==> src/rtl/ddr3_partial_rd_capture.sv <==
// ddr3_partial_rd_capture: assembles DFI read beats into 128-bit burst words,
// applies partial-read truncation and flags dnv, unexpected and overrun beats.
module ddr3_partial_rd_capture #(
  parameter int DDR_BURST_LEN   = 4,
  parameter int DDR_DATA_W      = 32,
  parameter int MAX_OUTSTANDING = 4,
  parameter int TIMEOUT_CYCLES  = 64
) (
  input  logic                                 clk_i,
  input  logic                                 rst_i,
  input  logic                                 rd_issue_i,
  input  logic [DDR_DATA_W-1:0]                dfi_rddata_i,
  input  logic                                 dfi_rddata_valid_i,
  input  logic [1:0]                           dfi_rddata_dnv_i,
  input  logic                                 partial_read_en_i,
  input  logic [2:0]                           partial_read_cycles_i,
  input  logic                                 rd_ready_i,
  output logic [DDR_BURST_LEN*DDR_DATA_W-1:0]  rddata_o,
  output logic [DDR_BURST_LEN-1:0]             rddata_beat_mask_o,
  output logic                                 rddata_valid_o,
  output logic                                 busy_o,
  output logic                                 rd_timeout_o,
  output logic [3:0]                           err_flags_o
);

  localparam int WORD_W  = DDR_BURST_LEN * DDR_DATA_W;
  localparam int CNT_W   = $clog2(DDR_BURST_LEN);
  localparam int TIMER_W = $clog2(TIMEOUT_CYCLES + 1);

  typedef enum logic [1:0] {S_IDLE, S_COLLECT, S_HOLD} state_t;

  state_t                  state_reg;
  logic [2:0]              outstanding_reg;
  logic [CNT_W-1:0]        beat_cnt_reg;
  logic [2:0]              keep_reg;
  logic [TIMER_W-1:0]      timer_reg;
  logic [WORD_W-1:0]       coll_data_reg;
  logic [DDR_BURST_LEN-1:0] coll_mask_reg;
  logic [WORD_W-1:0]       out_data_reg;
  logic [DDR_BURST_LEN-1:0] out_mask_reg;
  logic                    out_valid_reg;
  logic                    rd_timeout_reg;
  logic [3:0]              err_reg;

  logic                    in_collect;
  logic                    accept_beat;
  logic                    timer_run;
  logic                    timeout_fire;
  logic                    burst_done;
  logic                    out_free;
  logic                    beat_keep;
  logic [2:0]              keep_snap;
  logic [2:0]              keep_eff;
  logic [CNT_W-1:0]        slot_sel;
  logic [WORD_W-1:0]       base_data;
  logic [DDR_BURST_LEN-1:0] base_mask;
  logic [WORD_W-1:0]       merge_data;
  logic [DDR_BURST_LEN-1:0] merge_mask;
  logic [WORD_W-1:0]       done_data;
  logic [DDR_BURST_LEN-1:0] done_mask;

  assign in_collect  = (state_reg == S_COLLECT);
  assign accept_beat = dfi_rddata_valid_i &&
                       (in_collect || (state_reg == S_IDLE && outstanding_reg != 3'd0));
  assign timer_run   = (outstanding_reg != 3'd0) && (state_reg != S_HOLD);
  assign timeout_fire = timer_run && !dfi_rddata_valid_i && !rd_issue_i &&
                        (timer_reg == TIMER_W'(TIMEOUT_CYCLES - 1));
  assign burst_done  = (accept_beat && in_collect && beat_cnt_reg == CNT_W'(DDR_BURST_LEN - 1)) ||
                       timeout_fire;
  assign out_free    = !out_valid_reg || rd_ready_i;

  // Keep count is latched on the first beat so a mid-burst config change is ignored.
  assign keep_snap = (partial_read_en_i && partial_read_cycles_i != 3'd0 &&
                      partial_read_cycles_i < 3'(DDR_BURST_LEN))
                     ? partial_read_cycles_i : 3'(DDR_BURST_LEN);
  assign keep_eff  = in_collect ? keep_reg : keep_snap;
  assign slot_sel  = in_collect ? beat_cnt_reg : '0;
  assign base_data = in_collect ? coll_data_reg : '0;
  assign base_mask = in_collect ? coll_mask_reg : '0;
  assign beat_keep = dfi_rddata_valid_i && (dfi_rddata_dnv_i == 2'b00) &&
                     (3'(slot_sel) < keep_eff);

  for (genvar gi = 0; gi < DDR_BURST_LEN; gi++) begin : g_slot
    assign merge_data[gi*DDR_DATA_W +: DDR_DATA_W] =
      (slot_sel == CNT_W'(gi)) ? (beat_keep ? dfi_rddata_i : '0)
                               : base_data[gi*DDR_DATA_W +: DDR_DATA_W];
    assign merge_mask[gi] = (slot_sel == CNT_W'(gi)) ? beat_keep : base_mask[gi];
  end

  // A timeout completes whatever has been collected; unfilled slots stay zero.
  assign done_data = timeout_fire ? base_data : merge_data;
  assign done_mask = timeout_fire ? base_mask : merge_mask;

  always_ff @(posedge clk_i) begin
    if (rst_i) begin
      state_reg       <= S_IDLE;
      outstanding_reg <= 3'd0;
      beat_cnt_reg    <= '0;
      keep_reg        <= 3'(DDR_BURST_LEN);
      timer_reg       <= '0;
      coll_data_reg   <= '0;
      coll_mask_reg   <= '0;
      out_data_reg    <= '0;
      out_mask_reg    <= '0;
      out_valid_reg   <= 1'b0;
      rd_timeout_reg  <= 1'b0;
      err_reg         <= 4'd0;
    end else begin
      rd_timeout_reg <= timeout_fire;

      if (rd_issue_i && !burst_done) begin
        if (outstanding_reg == 3'(MAX_OUTSTANDING))
          err_reg[2] <= 1'b1;
        else
          outstanding_reg <= outstanding_reg + 3'd1;
      end else if (burst_done && !rd_issue_i) begin
        outstanding_reg <= outstanding_reg - 3'd1;
      end

      if (!timer_run || dfi_rddata_valid_i || rd_issue_i || timeout_fire)
        timer_reg <= '0;
      else
        timer_reg <= timer_reg + TIMER_W'(1);

      if (dfi_rddata_valid_i) begin
        if (state_reg == S_HOLD)
          err_reg[3] <= 1'b1;
        else if (!accept_beat)
          err_reg[1] <= 1'b1;
        else if (dfi_rddata_dnv_i != 2'b00)
          err_reg[0] <= 1'b1;
      end

      if (out_valid_reg && rd_ready_i)
        out_valid_reg <= 1'b0;

      case (state_reg)
        S_IDLE: begin
          if (accept_beat) begin
            coll_data_reg <= merge_data;
            coll_mask_reg <= merge_mask;
            keep_reg      <= keep_snap;
            beat_cnt_reg  <= CNT_W'(1);
            state_reg     <= S_COLLECT;
          end
        end
        S_COLLECT: begin
          if (accept_beat) begin
            coll_data_reg <= merge_data;
            coll_mask_reg <= merge_mask;
            beat_cnt_reg  <= beat_cnt_reg + CNT_W'(1);
          end
        end
        S_HOLD: begin
          if (rd_ready_i) begin
            out_data_reg  <= coll_data_reg;
            out_mask_reg  <= coll_mask_reg;
            out_valid_reg <= 1'b1;
            state_reg     <= S_IDLE;
          end
        end
        default: state_reg <= S_IDLE;
      endcase

      // Completion overrides the per-state updates above.
      if (burst_done) begin
        beat_cnt_reg <= '0;
        if (out_free) begin
          out_data_reg  <= done_data;
          out_mask_reg  <= done_mask;
          out_valid_reg <= 1'b1;
          state_reg     <= S_IDLE;
        end else begin
          coll_data_reg <= done_data;
          coll_mask_reg <= done_mask;
          state_reg     <= S_HOLD;
        end
      end
    end
  end

  assign rddata_o           = out_data_reg;
  assign rddata_beat_mask_o = out_mask_reg;
  assign rddata_valid_o     = out_valid_reg;
  assign busy_o             = (outstanding_reg != 3'd0) || in_collect;
  assign rd_timeout_o       = rd_timeout_reg;
  assign err_flags_o        = err_reg;

endmodule

==> config.mk <==
export PLATFORM = ihp-sg13g2
export DESIGN_NAME = ddr3_partial_rd_capture
export DESIGN_NICKNAME = d
export VERILOG_FILES = /design/src/rtl/ddr3_partial_rd_capture.sv
export SDC_FILE = /design/constraint.sdc
export NUM_CORES = 1
export LEC_CHECK = 0
export ABC_AREA = 1
export ABC_CLOCK_PERIOD_IN_PS = 3700
export BUFFER_PORTS_ARGS = -buffer_cell sg13g2_buf_1
export CAP_MARGIN = 20
export CORE_MARGIN = 20
export CORE_UTILIZATION = 30
export CTS_CLUSTER_SIZE = 8
export DETAILED_ROUTE_END_ITERATION = 8
export MAX_ROUTING_LAYER = Metal4
export PLACE_DENSITY = 0.52
export SYNTH_ARGS = -nofsm -noshare
export SYNTH_HDL_FRONTEND = slang
export SYNTH_SLANG_ARGS = --single-unit
==> constraint.sdc <==
create_clock -name clk_i -period 3.7 [get_ports clk_i]
set_clock_uncertainty 0.05 [all_clocks]
set_input_delay 0.74 -clock clk_i [delete_from_list [all_inputs] [get_ports clk_i]]
set_output_delay 0.74 -clock clk_i [all_outputs]
set_load 0.05 [all_outputs]
## Word-level counts from Yosys, hierarchy flattened

Index checks and enable logic that the tools add are counted.

| storage, ports and cells | value |
|---|---|
| input port bits | 43 |
| register bits after elaboration | 287 |
| output and inout port bits | 139 |

| cells by class | value |
|---|---|
| $lt $le $gt $ge | 2 |
| bitwise gates (word level) | 2 |
| equality and inequality tests | 15 |
| reduce and logical (&&, ||, !) cells | 46 |
| add/sub/neg operators | 4 |
| muxes and demuxes | 47 |

Operators with widths:

| operator | number |
|---|---|
| 128-bit 2-to-1 mux | 10 |
| 32-bit 2-to-1 mux | 5 |
| 4-bit 2-to-1 mux | 10 |
| 1-bit logical AND | 15 |
| 3-bit 2-to-1 mux | 5 |
| 2-bit 2-to-1 mux | 6 |
| 1-bit 2-to-1 mux | 9 |
| 3-bit AND reduction | 3 |
| 2-bit equality test, second input constant | 4 |
| 2-bit AND reduction | 4 |
| 7-bit by 1-bit adder with 7-bit output, second input constant | 1 |
| 7-bit by 6-bit equality test with 1-bit output, second input constant | 1 |
| 1-bit logical OR | 7 |
| 2-bit logical NOT | 3 |
| 2-bit inequality test, second input constant | 3 |
| 3-bit inequality test, second input constant | 2 |
| 2-bit case mux with 3 select lines | 1 |
| 2-bit nonzero test | 3 |
| 3-bit nonzero test | 2 |
| 2-bit OR reduction | 3 |
| 1-bit logical NOT | 5 |
| 2-bit by 1-bit equality test with 1-bit output, second input constant | 2 |
| 2-bit by 1-bit inequality test with 1-bit output, second input constant | 2 |
| 2-bit case mux with 2 select lines | 1 |
| other kinds (8) | 9 |

## Logic depth before layout (Yosys ltp)

Gate-level depths: netlist of run 1.

| logic depth | value |
|---|---|
| word-level depth | 13 |
| depth in mapped cells | 19 |

## Worst setup path before layout of run 1

No wires, ideal clock.

| timing | value |
|---|---|
| path kind | input -> register |
| start point | input dfi_rddata_valid_i |
| end point | register coll_data_reg[101] |
| cell stages on the path | 18 |
| path slack | 1.616 ns |
| setup time | 0.124 ns |
| arrival | 1.910 ns |
| cell sequence | buf_2 nor2_1 nand2_1 nor2_1 nand4_1 buf_8 nand2_2 nand2_2 buf_4 nand2_2 buf_8 inv_4 buf_16 buf_8 nand2_1 nand2_2 nor2_2 nor2_1 |

| on the way | value |
|---|---|
| cells in the longest elaborated chain, start to end | 8 |

Ends and longest elaborated chain:

| what | line | source |
|---|---|---|
| start: declaration | 13 | `input logic dfi_rddata_valid_i,` |
| 1-bit logical AND (2 in series) | 80 | `assign beat_keep = dfi_rddata_valid_i && (dfi_rddata_dnv_i == 2'b00) &&` |
| 32-bit 2-to-1 mux (2 in series) | 85 | `(slot_sel == CNT_W'(gi)) ? (beat_keep ? dfi_rddata_i : '0)` |
| 128-bit 2-to-1 mux | 139, 148 |  |
| 128-bit 2-to-1 mux | n/a |  |
| 128-bit 2-to-1 mux | 168 | `if (out_free) begin` |
| 128-bit 2-to-1 mux * | 166 | `if (burst_done) begin` |
| end signal: assignment | 140 | `coll_data_reg <= merge_data;` |
| end signal: assignment | 149 | `coll_data_reg <= merge_data;` |
| end signal: assignment | 174 | `coll_data_reg <= done_data;` |
| end: declaration | 37 | `logic [WORD_W-1:0] coll_data_reg;` |

Mark *: on every way between the ends. The rest lies on a longest branch, timed or not.
A chain may end at the register's enable or synchronous reset.

## Worst setup path in the final report of run 1

| timing | value |
|---|---|
| start point | input dfi_rddata_valid_i |
| end point | register coll_data_reg[64] |

Same word-level chain as after synthesis.

==> results of run 1 <==
[synth_stat cells]
cell	instances	area, µm²
nand2_1	560	4060
nor2_1	337	2450
a21oi_1	313	2840
dfrbpq_1	287	14100
nand3_1	224	2030
o21ai_1	164	1490
nor2b_1	149	1350
nand2b_1	135	1220
buf_1	102	740
inv_1	93	506
buf_2	84	762
a21o_1	66	838
nand4_1	65	708
nand2_2	53	577
nor3_1	48	435
nor2_2	44	479
buf_4	31	450
and2_1	25	227
buf_8	16	377
inv_2	4	29.0
buf_16	3	136
inv_4	3	32.7
nor3_2	3	49.0
nor2b_2	2	25.4
a21oi_2	1	14.5
a22oi_1	1	10.8
mux2_1	1	18.1
nor4_1	1	10.9
or2_1	1	9.07
tiehi	1	7.26
[cell type report]
cell class              count  area (µm²)
clock inverters             1        5.44
fillers                  8006       75800
tie cells                 287        2080
inverters                 100         568
flip-flops and latches    287       14100
clock buffers              49        2220
multi-input cells        2193       18800
diodes                      1        5.44
repair buffers            522        3940
[where the power goes]
part           internal, mW  switching [mW]
registers              4.23          0.0118
clock network          1.93            1.05
logic                0.0979           0.360
total                  6.26            1.43
[worst max-delay path, cell delays in order]
cell and delay, ps:
buf_1 140, inv_1 60, nor3_1 570, buf_4 310, buf_1 150, buf_8 110
buf_2 110, buf_2 140, nand4_1 120, nand2_1 70, a21oi_1 100, nor2_1 80
nor3_1 50, nor2_1 60
[cell families after synthesis]
| group | Yosys count | synth area share |
|---|---|---|
| flops | 287 | 0.391 |
| mux | 1 | 0.000505 |
| compound gates | 545 | 0.144 |
| simple gates | 1647 | 0.379 |
| other cells | 1 | 0.000202 |
| buf+inv | 336 | 0.0844 |
[cell usage in the layout (no fill, tap or decap)]
| cell type | netlist | layout |
|---|---|---|
| nand2_1 | 560 | 560 |
| buf_1 | 102 | 497 |
| nor2_1 | 337 | 337 |
| a21oi_1 | 313 | 313 |
| dfrbpq_1 | 287 | 287 |
| tiehi | 1 | 287 |
| nand3_1 | 224 | 224 |
| o21ai_1 | 164 | 164 |
| nor2b_1 | 149 | 149 |
| nand2b_1 | 135 | 135 |
| inv_1 | 93 | 94 |
| a21o_1 | 66 | 66 |
| nand4_1 | 65 | 65 |
| nand2_2 | 53 | 53 |
| buf_16 | 3 | 49 |
| nor3_1 | 48 | 48 |
| nor2_2 | 44 | 44 |
| and2_1 | 25 | 25 |
| buf_2 | 84 | 14 |
| buf_4 | 31 | 6 |
| buf_8 | 16 | 5 |
| inv_2 | 4 | 4 |
| inv_4 | 3 | 3 |
| nor3_2 | 3 | 3 |
| nor2b_2 | 2 | 2 |
| antennanp | 0 | 1 |
| nor4_1 | 1 | 1 |
| mux2_1 | 1 | 1 |
| a21oi_2 | 1 | 1 |
| a22oi_1 | 1 | 1 |
| or2_1 | 1 | 1 |
[metal layers]
metal	wire length, µm	track usage
Metal2	51900	0.211
Metal3	49100	0.153
Metal4	3510	0.000676
Metal5	0	-
[worst paths after layout]
check        slack (ps)                            to  cells after the start                       from
max                 980  coll_data_reg[64]$_SDFF_PP0_                     14         dfi_rddata_valid_i
min                 230       timer_reg[0]$_SDFF_PP0_                      1    timer_reg[0]$_SDFF_PP0_
max reg2reg        1220  coll_data_reg[74]$_SDFF_PP0_                     15  state_reg[0]$_SDFFE_PP0P_
min reg2reg         230       timer_reg[0]$_SDFF_PP0_                      1    timer_reg[0]$_SDFF_PP0_
==> flow_summary.json, run 1 <==
{
  "outcome": "finished, final reports clean",
  "place_ws_ps": 659,
  "routedWlPerCell_um": 30.4,
  "routed_wl_um": 105000,
  "io_buffer_count": 181,
  "leakage_nw": 4830,
  "grt_usage": 0.124,
  "vdd_drop_max_uv": 6130,
  "finalSetupViolations": 0,
  "area_delta_synth_final_pct": 16.1,
  "fp-row-count": 90,
  "avgSynthCellArea_um2": 12.8,
  "finish.utilization": 0.355,
  "maxCapViolCount": 0,
  "drc": 0,
  "synth_seq_cells": 287,
  "vias": 20000,
  "firstDrtPassIters": 5,
  "fin_area_mm2": 0.0417,
  "clock_path_buffers": 3,
  "first_iter_violations": 962,
  "drv_fanout": 0,
  "die_h_um": 386,
  "cts-resized-gates": 0,
  "ys_types": 30,
  "place_congestion": 0.621,
  "synth_cells": 2817,
  "start_kind": "input pin",
  "cts.clk_slew.worst_paths_ps": 30,
  "powerDensity_mw_per_mm2": 184,
  "tns_ps": 0,
  "synthesis.area_mm2": 0.0359,
  "dp_hpwl_um": 83700,
  "overflow": 0,
  "power.total_mw": 7.69,
  "die_area_mm2": 0.149,
  "via_per_inst": 5.80,
  "grt_max_degree": 9,
  "holdWs_ps": 234,
  "path_class": "in -> reg",
  "stdcell_count": 3440,
  "relSlewSlack": 0.701,
  "dpl_cell_area_mm2": 0.0395,
  "grt_setup_unrepaired": "false",
  "cts_made_buffers": 45,
  "synth.yosys.seq_area_share": 0.391,
  "cts_sinks": 287,
  "nNetsFinal": 3479,
  "setup_ws_ps": 984,
  "clock_latency_ps": 290,
  "cp.arrival_ps": 2830,
  "ys.warnings.count": 1,
  "drive_above_1_share": 0.0535,
  "cts-hold-fix-buffers": 0,
  "clockRootBuffer": "buf_16",
  "dp.cells": 3389,
  "fin_crit_sh": 0.734,
  "die_w_um": 386,
  "grt_pass1_vias": 20200,
  "max_freq_ghz": 0.368,
  "crit_fanout": 8,
  "fin_crit_ps": 2720,
  "ant_nets": 0,
  "grt_pass1_wl_um": 152000,
  "worst_pin_slew_ps": 749,
  "finalHoldViolations": 0,
  "cp-end-kind": "flip-flop",
  "start_util": 0.306,
  "core-area_mm2": 0.118,
  "cts_tree": "done",
  "post-cts-setup-buffers": 0,
  "cp.required_ps": 3810,
  "antenna_found_initial": 1,
  "pin_count": 182,
  "drv_slew": 0,
  "hold_path.class": "reg -> reg",
  "nWellTaps": 0,
  "htree_levels": 3
}
Power figures use the tool's default switching activity.
==> inputs of run 2 (changes only) <==
- ABC_CLOCK_PERIOD_IN_PS: 3700 -> 2300
- PLACE_DENSITY: 0.52 -> 0.53
- clock period: 3.7 -> 2.3 ns (I/O delays scaled with it)
==> flow_summary.json, run 2 (synthesis gave the netlist of run 1 again) <==
{
  "outcome": "finished, final reports clean",
  "cts_sinks": 287,
  "place_congestion": 0.622,
  "nWellTaps": 0,
  "cp.arrival_ps": 2090,
  "clock_latency_ps": 290,
  "cp.required_ps": 2400,
  "drv_fanout": 0,
  "cts-hold-fix-buffers": 0,
  "vdd_drop_max_uv": 10200,
  "worst_pin_slew_ps": 535,
  "finalSetupViolations": 0,
  "io_buffer_count": 181,
  "finalHoldViolations": 0,
  "vias": 20000,
  "start_kind": "flip-flop",
  "ant_nets": 0,
  "cts.clk_slew.worst_paths_ps": 30,
  "cp-end-kind": "flip-flop",
  "cts_tree": "done",
  "power_frac_seq": 0.551,
  "clkPwrFrac": 0.386,
  "fp-row-count": 90,
  "power.net_switching_mw": 2.27,
  "first_iter_violations": 1013,
  "fin_crit_sh": 0.865,
  "swShare": 0.184,
  "grt_usage": 0.124,
  "comb_power_share": 0.062,
  "grt_setup_unrepaired": "false",
  "htree_levels": 3,
  "drv_slew": 0,
  "layout_commonest_cell": "nand2_1",
  "final_cell_mix": "nand2_1 (559), buf_1 (474), nor2_1 (337)",
  "drc": 0,
  "crit_fanout": 8,
  "overflow": 0,
  "die_h_um": 386,
  "diodes": 0,
  "die_w_um": 386,
  "die_area_mm2": 0.149,
  "hold_path.class": "reg -> reg",
  "fill_cells": 7931,
  "drive_above_1_share": 0.0724,
  "start_util": 0.306,
  "grt_max_degree": 9,
  "relSlewSlack": 0.787,
  "routedWlPerCell_um": 30.0,
  "dp_hpwl_um": 84200,
  "area_delta_synth_final_pct": 17.8,
  "grt_pass1_wl_um": 153000,
  "fin_crit_ps": 1990,
  "power.internal_mw": 10.1,
  "path_class": "reg -> reg",
  "via_per_inst": 5.73,
  "cts_made_buffers": 45,
  "powerDensity_mw_per_mm2": 292,
  "maxCapViolCount": 0,
  "routed_wl_um": 105000,
  "clockRootBuffer": "buf_16",
  "tns_ps": 0,
  "stdcell_count": 3483,
  "grt_pass1_vias": 20300,
  "max_freq_ghz": 0.503,
  "pin_count": 182,
  "leakage_nw": 4810,
  "nNetsFinal": 3523,
  "dp.cells": 3429,
  "core-area_mm2": 0.118,
  "antenna_found_initial": 0,
  "firstDrtPassIters": 5,
  "clock_path_buffers": 3
}
[run 2: cell types whose count changed in the layout (fill, tap and decap cells not counted)]
cell,previous run,this run
buf_2,14,60
buf_1,497,474
buf_4,6,20
buf_8,5,12
antennanp,1,0
inv_2,4,3
inv_4,3,4
nand2_1,560,559
nand2_2,53,54
[run 2: final cells by class]
cell class	count	area, µm²	share of cell area
clock buffers	49	2220	0.0525
tie cells	287	2080	0.0492
inverters	100	572	0.0135
multi-input cells	2193	18900	0.445
clock inverters	1	5.44	0.000129
repair buffers	566	4560	0.108
flip-flops and latches	287	14100	0.332
[run 2: layer usage]
metal / track usage / vias up / routed length, µm
Metal5: - / - / 0
Metal4: 0.00144 / 0 / 3400
Metal3: 0.157 / 463 / 49800
Metal2: 0.206 / 9009 / 51400
Metal1: - / 10500 / -
[run 2: what timing repair did]
| action | 4_1_cts | 5_1_grt |
|---|---|---|
| resized for setup | 0 | 2 |
| setup buffers | 0 | 4 |
| endpoints found under the setup margin | 0 | 63 |
[run 2: final timing paths]
kind,startpoint,to,slack [ps],cells after the start
setup / recovery,state_reg[0]$_SDFFE_PP0P_,rddata_o[50]$_SDFF_PP0_,310,14
hold / removal,timer_reg[0]$_SDFF_PP0_,timer_reg[0]$_SDFF_PP0_,240,1
setup reg to reg,state_reg[0]$_SDFFE_PP0P_,rddata_o[50]$_SDFF_PP0_,310,14
hold reg to reg,timer_reg[0]$_SDFF_PP0_,timer_reg[0]$_SDFF_PP0_,240,1
[run 2: power groups by stage]
stage	sequential [mW]	clock, mW	combinational, mW
after floorplan	6.88	0	0.504
final	6.83	4.78	0.773
after detailed placement	6.88	0	0.760
after global placement	6.88	0	0.761
after global routing	6.83	5.04	0.861
after CTS	6.83	4.85	0.762
[run 2: stage by stage]
step / total power [mW] / hold slack [ps] / util / cell area, µm² / setup slack [ps]
5_1_grt: 12.7 / 262 / 0.360 / 42400 / 112
6_report: 12.4 / 237 / 0.360 / 42400 / 310
3_3_place_gp: 7.65 / 229 / 0.341 / 40100 / 92.7
4_1_cts: 12.4 / 239 / 0.360 / 42300 / 144
2_1_floorplan: 7.39 / 209 / - / 38000 / 496
3_5_place_dp: 7.64 / 230 / 0.341 / 40100 / 38.4
[run 2: worst max-delay path, stage by stage (launching register included)]
cell	delay, ps
dfrbpq_1	200
inv_2	60
nor2_2	80
buf_8	100
buf_2	160
buf_1	200
buf_1	160
buf_1	150
buf_1	190
nand3_1	120
o21ai_1	90
nand2_1	100
nand2_1	60
nand2_1	60
a21oi_1	90
==> inputs of run 3 (changes only) <==
==> constraint.sdc (replaced) <==
create_clock -name clk_i -period 2.3 [get_ports clk_i]
set_clock_uncertainty 0.05 [all_clocks]
set_input_delay 0.23 -clock clk_i [delete_from_list [all_inputs] [get_ports clk_i]]
set_output_delay 0.23 -clock clk_i [all_outputs]
set_load 0.05 [all_outputs]
==> flow_summary.json, run 3 (synthesis gave the netlist of run 1 again) <==
{
  "routedWlPerCell_um": 29.9,
  "dp.cells": 3429,
  "nNetsFinal": 3521,
  "crit_fanout": 8,
  "fin_crit_ps": 2090,
  "stdcell_count": 3482,
  "finalHoldViolations": 0,
  "cp.required_ps": 2410,
  "grt_pass1_vias": 20100,
  "dr_wl_metal3_um": 49200,
  "cts.clk_slew.worst_paths_ps": 30,
  "first_iter_violations": 994,
  "rr_startpoint": "state_reg[0]$_SDFFE_PP0P_",
  "clock_latency_ps": 280,
  "outcome": "finished, final reports clean",
  "crit_path_cell_trace": "inv_2 > nor2_2 > inv_2 > nand2_1 > nand3_1 > inv_1 > nand2_2 > inv_4 > buf_1 > buf_1 > nand2_1 > nand2_2 > nor2_2 > nor2_1",
  "path_class": "reg -> reg",
  "clockRootBuffer": "buf_16",
  "antenna_found_initial": 1,
  "powerDensity_mw_per_mm2": 293,
  "vias": 19700,
  "nWellTaps": 0,
  "maxCapViolCount": 0,
  "place_congestion": 0.622,
  "critPathMaxStageDelay_ps": 250,
  "cts_sinks": 287,
  "firstDrtPassIters": 5,
  "tns_ps": 0,
  "rrSetupSlack_ps": 210,
  "leakage_nw": 4820,
  "cpMaxStageDelayCell": "nand2_2",
  "cts_made_buffers": 45,
  "relSlewSlack": 0.864,
  "drive_above_1_share": 0.0661,
  "ant_nets": 0,
  "drc": 0,
  "io_buffer_count": 181,
  "cp.arrival_ps": 2200,
  "drt-metal2-wl_um": 51300,
  "worst_pin_slew_ps": 340,
  "dp_hpwl_um": 83600,
  "worstSetupStartpoint": "state_reg[0]$_SDFFE_PP0P_",
  "via_per_inst": 5.67,
  "grt_usage": 0.123,
  "die_w_um": 386,
  "grt_pass1_wl_um": 152000,
  "die_h_um": 386,
  "max_freq_ghz": 0.479,
  "vdd_drop_max_uv": 9520,
  "start_util": 0.306,
  "final_cell_mix": "nand2_1 (560), buf_1 (494), nor2_1 (336)",
  "core-area_mm2": 0.118,
  "cp-end-kind": "flip-flop",
  "start_kind": "flip-flop",
  "drv_fanout": 0,
  "htree_levels": 3,
  "fin_crit_sh": 0.908,
  "grt_setup_unrepaired": "false",
  "cts_tree": "done",
  "hold_path.class": "in -> reg",
  "drv_slew": 0,
  "fp-row-count": 90,
  "overflow": 0,
  "layout_commonest_cell": "nand2_1",
  "grt_max_degree": 9,
  "routed_wl_um": 104000,
  "hold_start": "partial_read_cycles_i[0]",
  "clock_path_buffers": 3,
  "die_area_mm2": 0.149,
  "cts-hold-fix-buffers": 0,
  "route.metal4.wl_um": 3630,
  "finalSetupViolations": 0,
  "pin_count": 182,
  "area_delta_synth_final_pct": 17.4
}
==> run 3: layer usage <==
metal,track usage,share of wire,up-vias
Metal5,-,0,-
Metal4,0.00448,0.035,0
Metal3,0.155,0.47,402
Metal2,0.202,0.49,8834
Metal1,-,-,10500
==> run 3: layout make-up <==
| class | count | area [µm²] |
|---|---|---|
| diodes | 1 | 5.44 |
| clock buffers | 49 | 2220 |
| clock inverters | 1 | 5.44 |
| fillers | 7935 | 75400 |
| inverters | 100 | 568 |
| multi-input cells | 2193 | 18900 |
| flip-flops and latches | 287 | 14100 |
| tie cells | 287 | 2080 |
| repair buffers | 564 | 4410 |
==> run 3: report_power, final <==
part	internal, mW	switching (mW)
Clock	3.10	1.67
Combinational	0.173	0.577
Sequential	6.81	0.0191
==> run 3: timing repair <==
action | CTS | global route
endpoints found under the setup margin | 0 | 63
resized for setup | 0 | 1
endpoints found under the hold margin | 0 | 0
setup buffers | 0 | 2
==> run 3: critical path, delay by kind of cell, from the launching register on <==
family                 cells  cell delay [ps]
buffers and inverters      6              880
flip-flops                 1              200
AND/OR/NAND/NOR            8              840
==> run 3: final timing paths <==
path / endpoint / cells after the start
worst max register to register: coll_data_reg[111]$_SDFF_PP0_ / 14
worst min register to register: timer_reg[0]$_SDFF_PP0_ / 1
worst min-delay path: keep_reg[0]$_SDFFE_PP0P_ / 3
worst max-delay path: coll_data_reg[111]$_SDFF_PP0_ / 14
==> run 3: through the flow <==
| stage | total power [mW] | cell area (µm²) | hold WS [ps] | setup slack [ps] | util |
|---|---|---|---|---|---|
| 2_1_floorplan | 7.39 | 38000 | 209 | 683 | - |
| 3_3_place_gp | 7.63 | 39900 | 226 | 125 | 0.340 |
| 3_5_place_dp | 7.63 | 40000 | 232 | 58.0 | 0.340 |
| 4_1_cts | 12.4 | 42200 | 52.0 | 125 | 0.359 |
| 5_1_grt | 12.7 | 42200 | 52.9 | 6.36 | 0.359 |
| 6_report | 12.4 | 42200 | 116 | 211 | 0.359 |
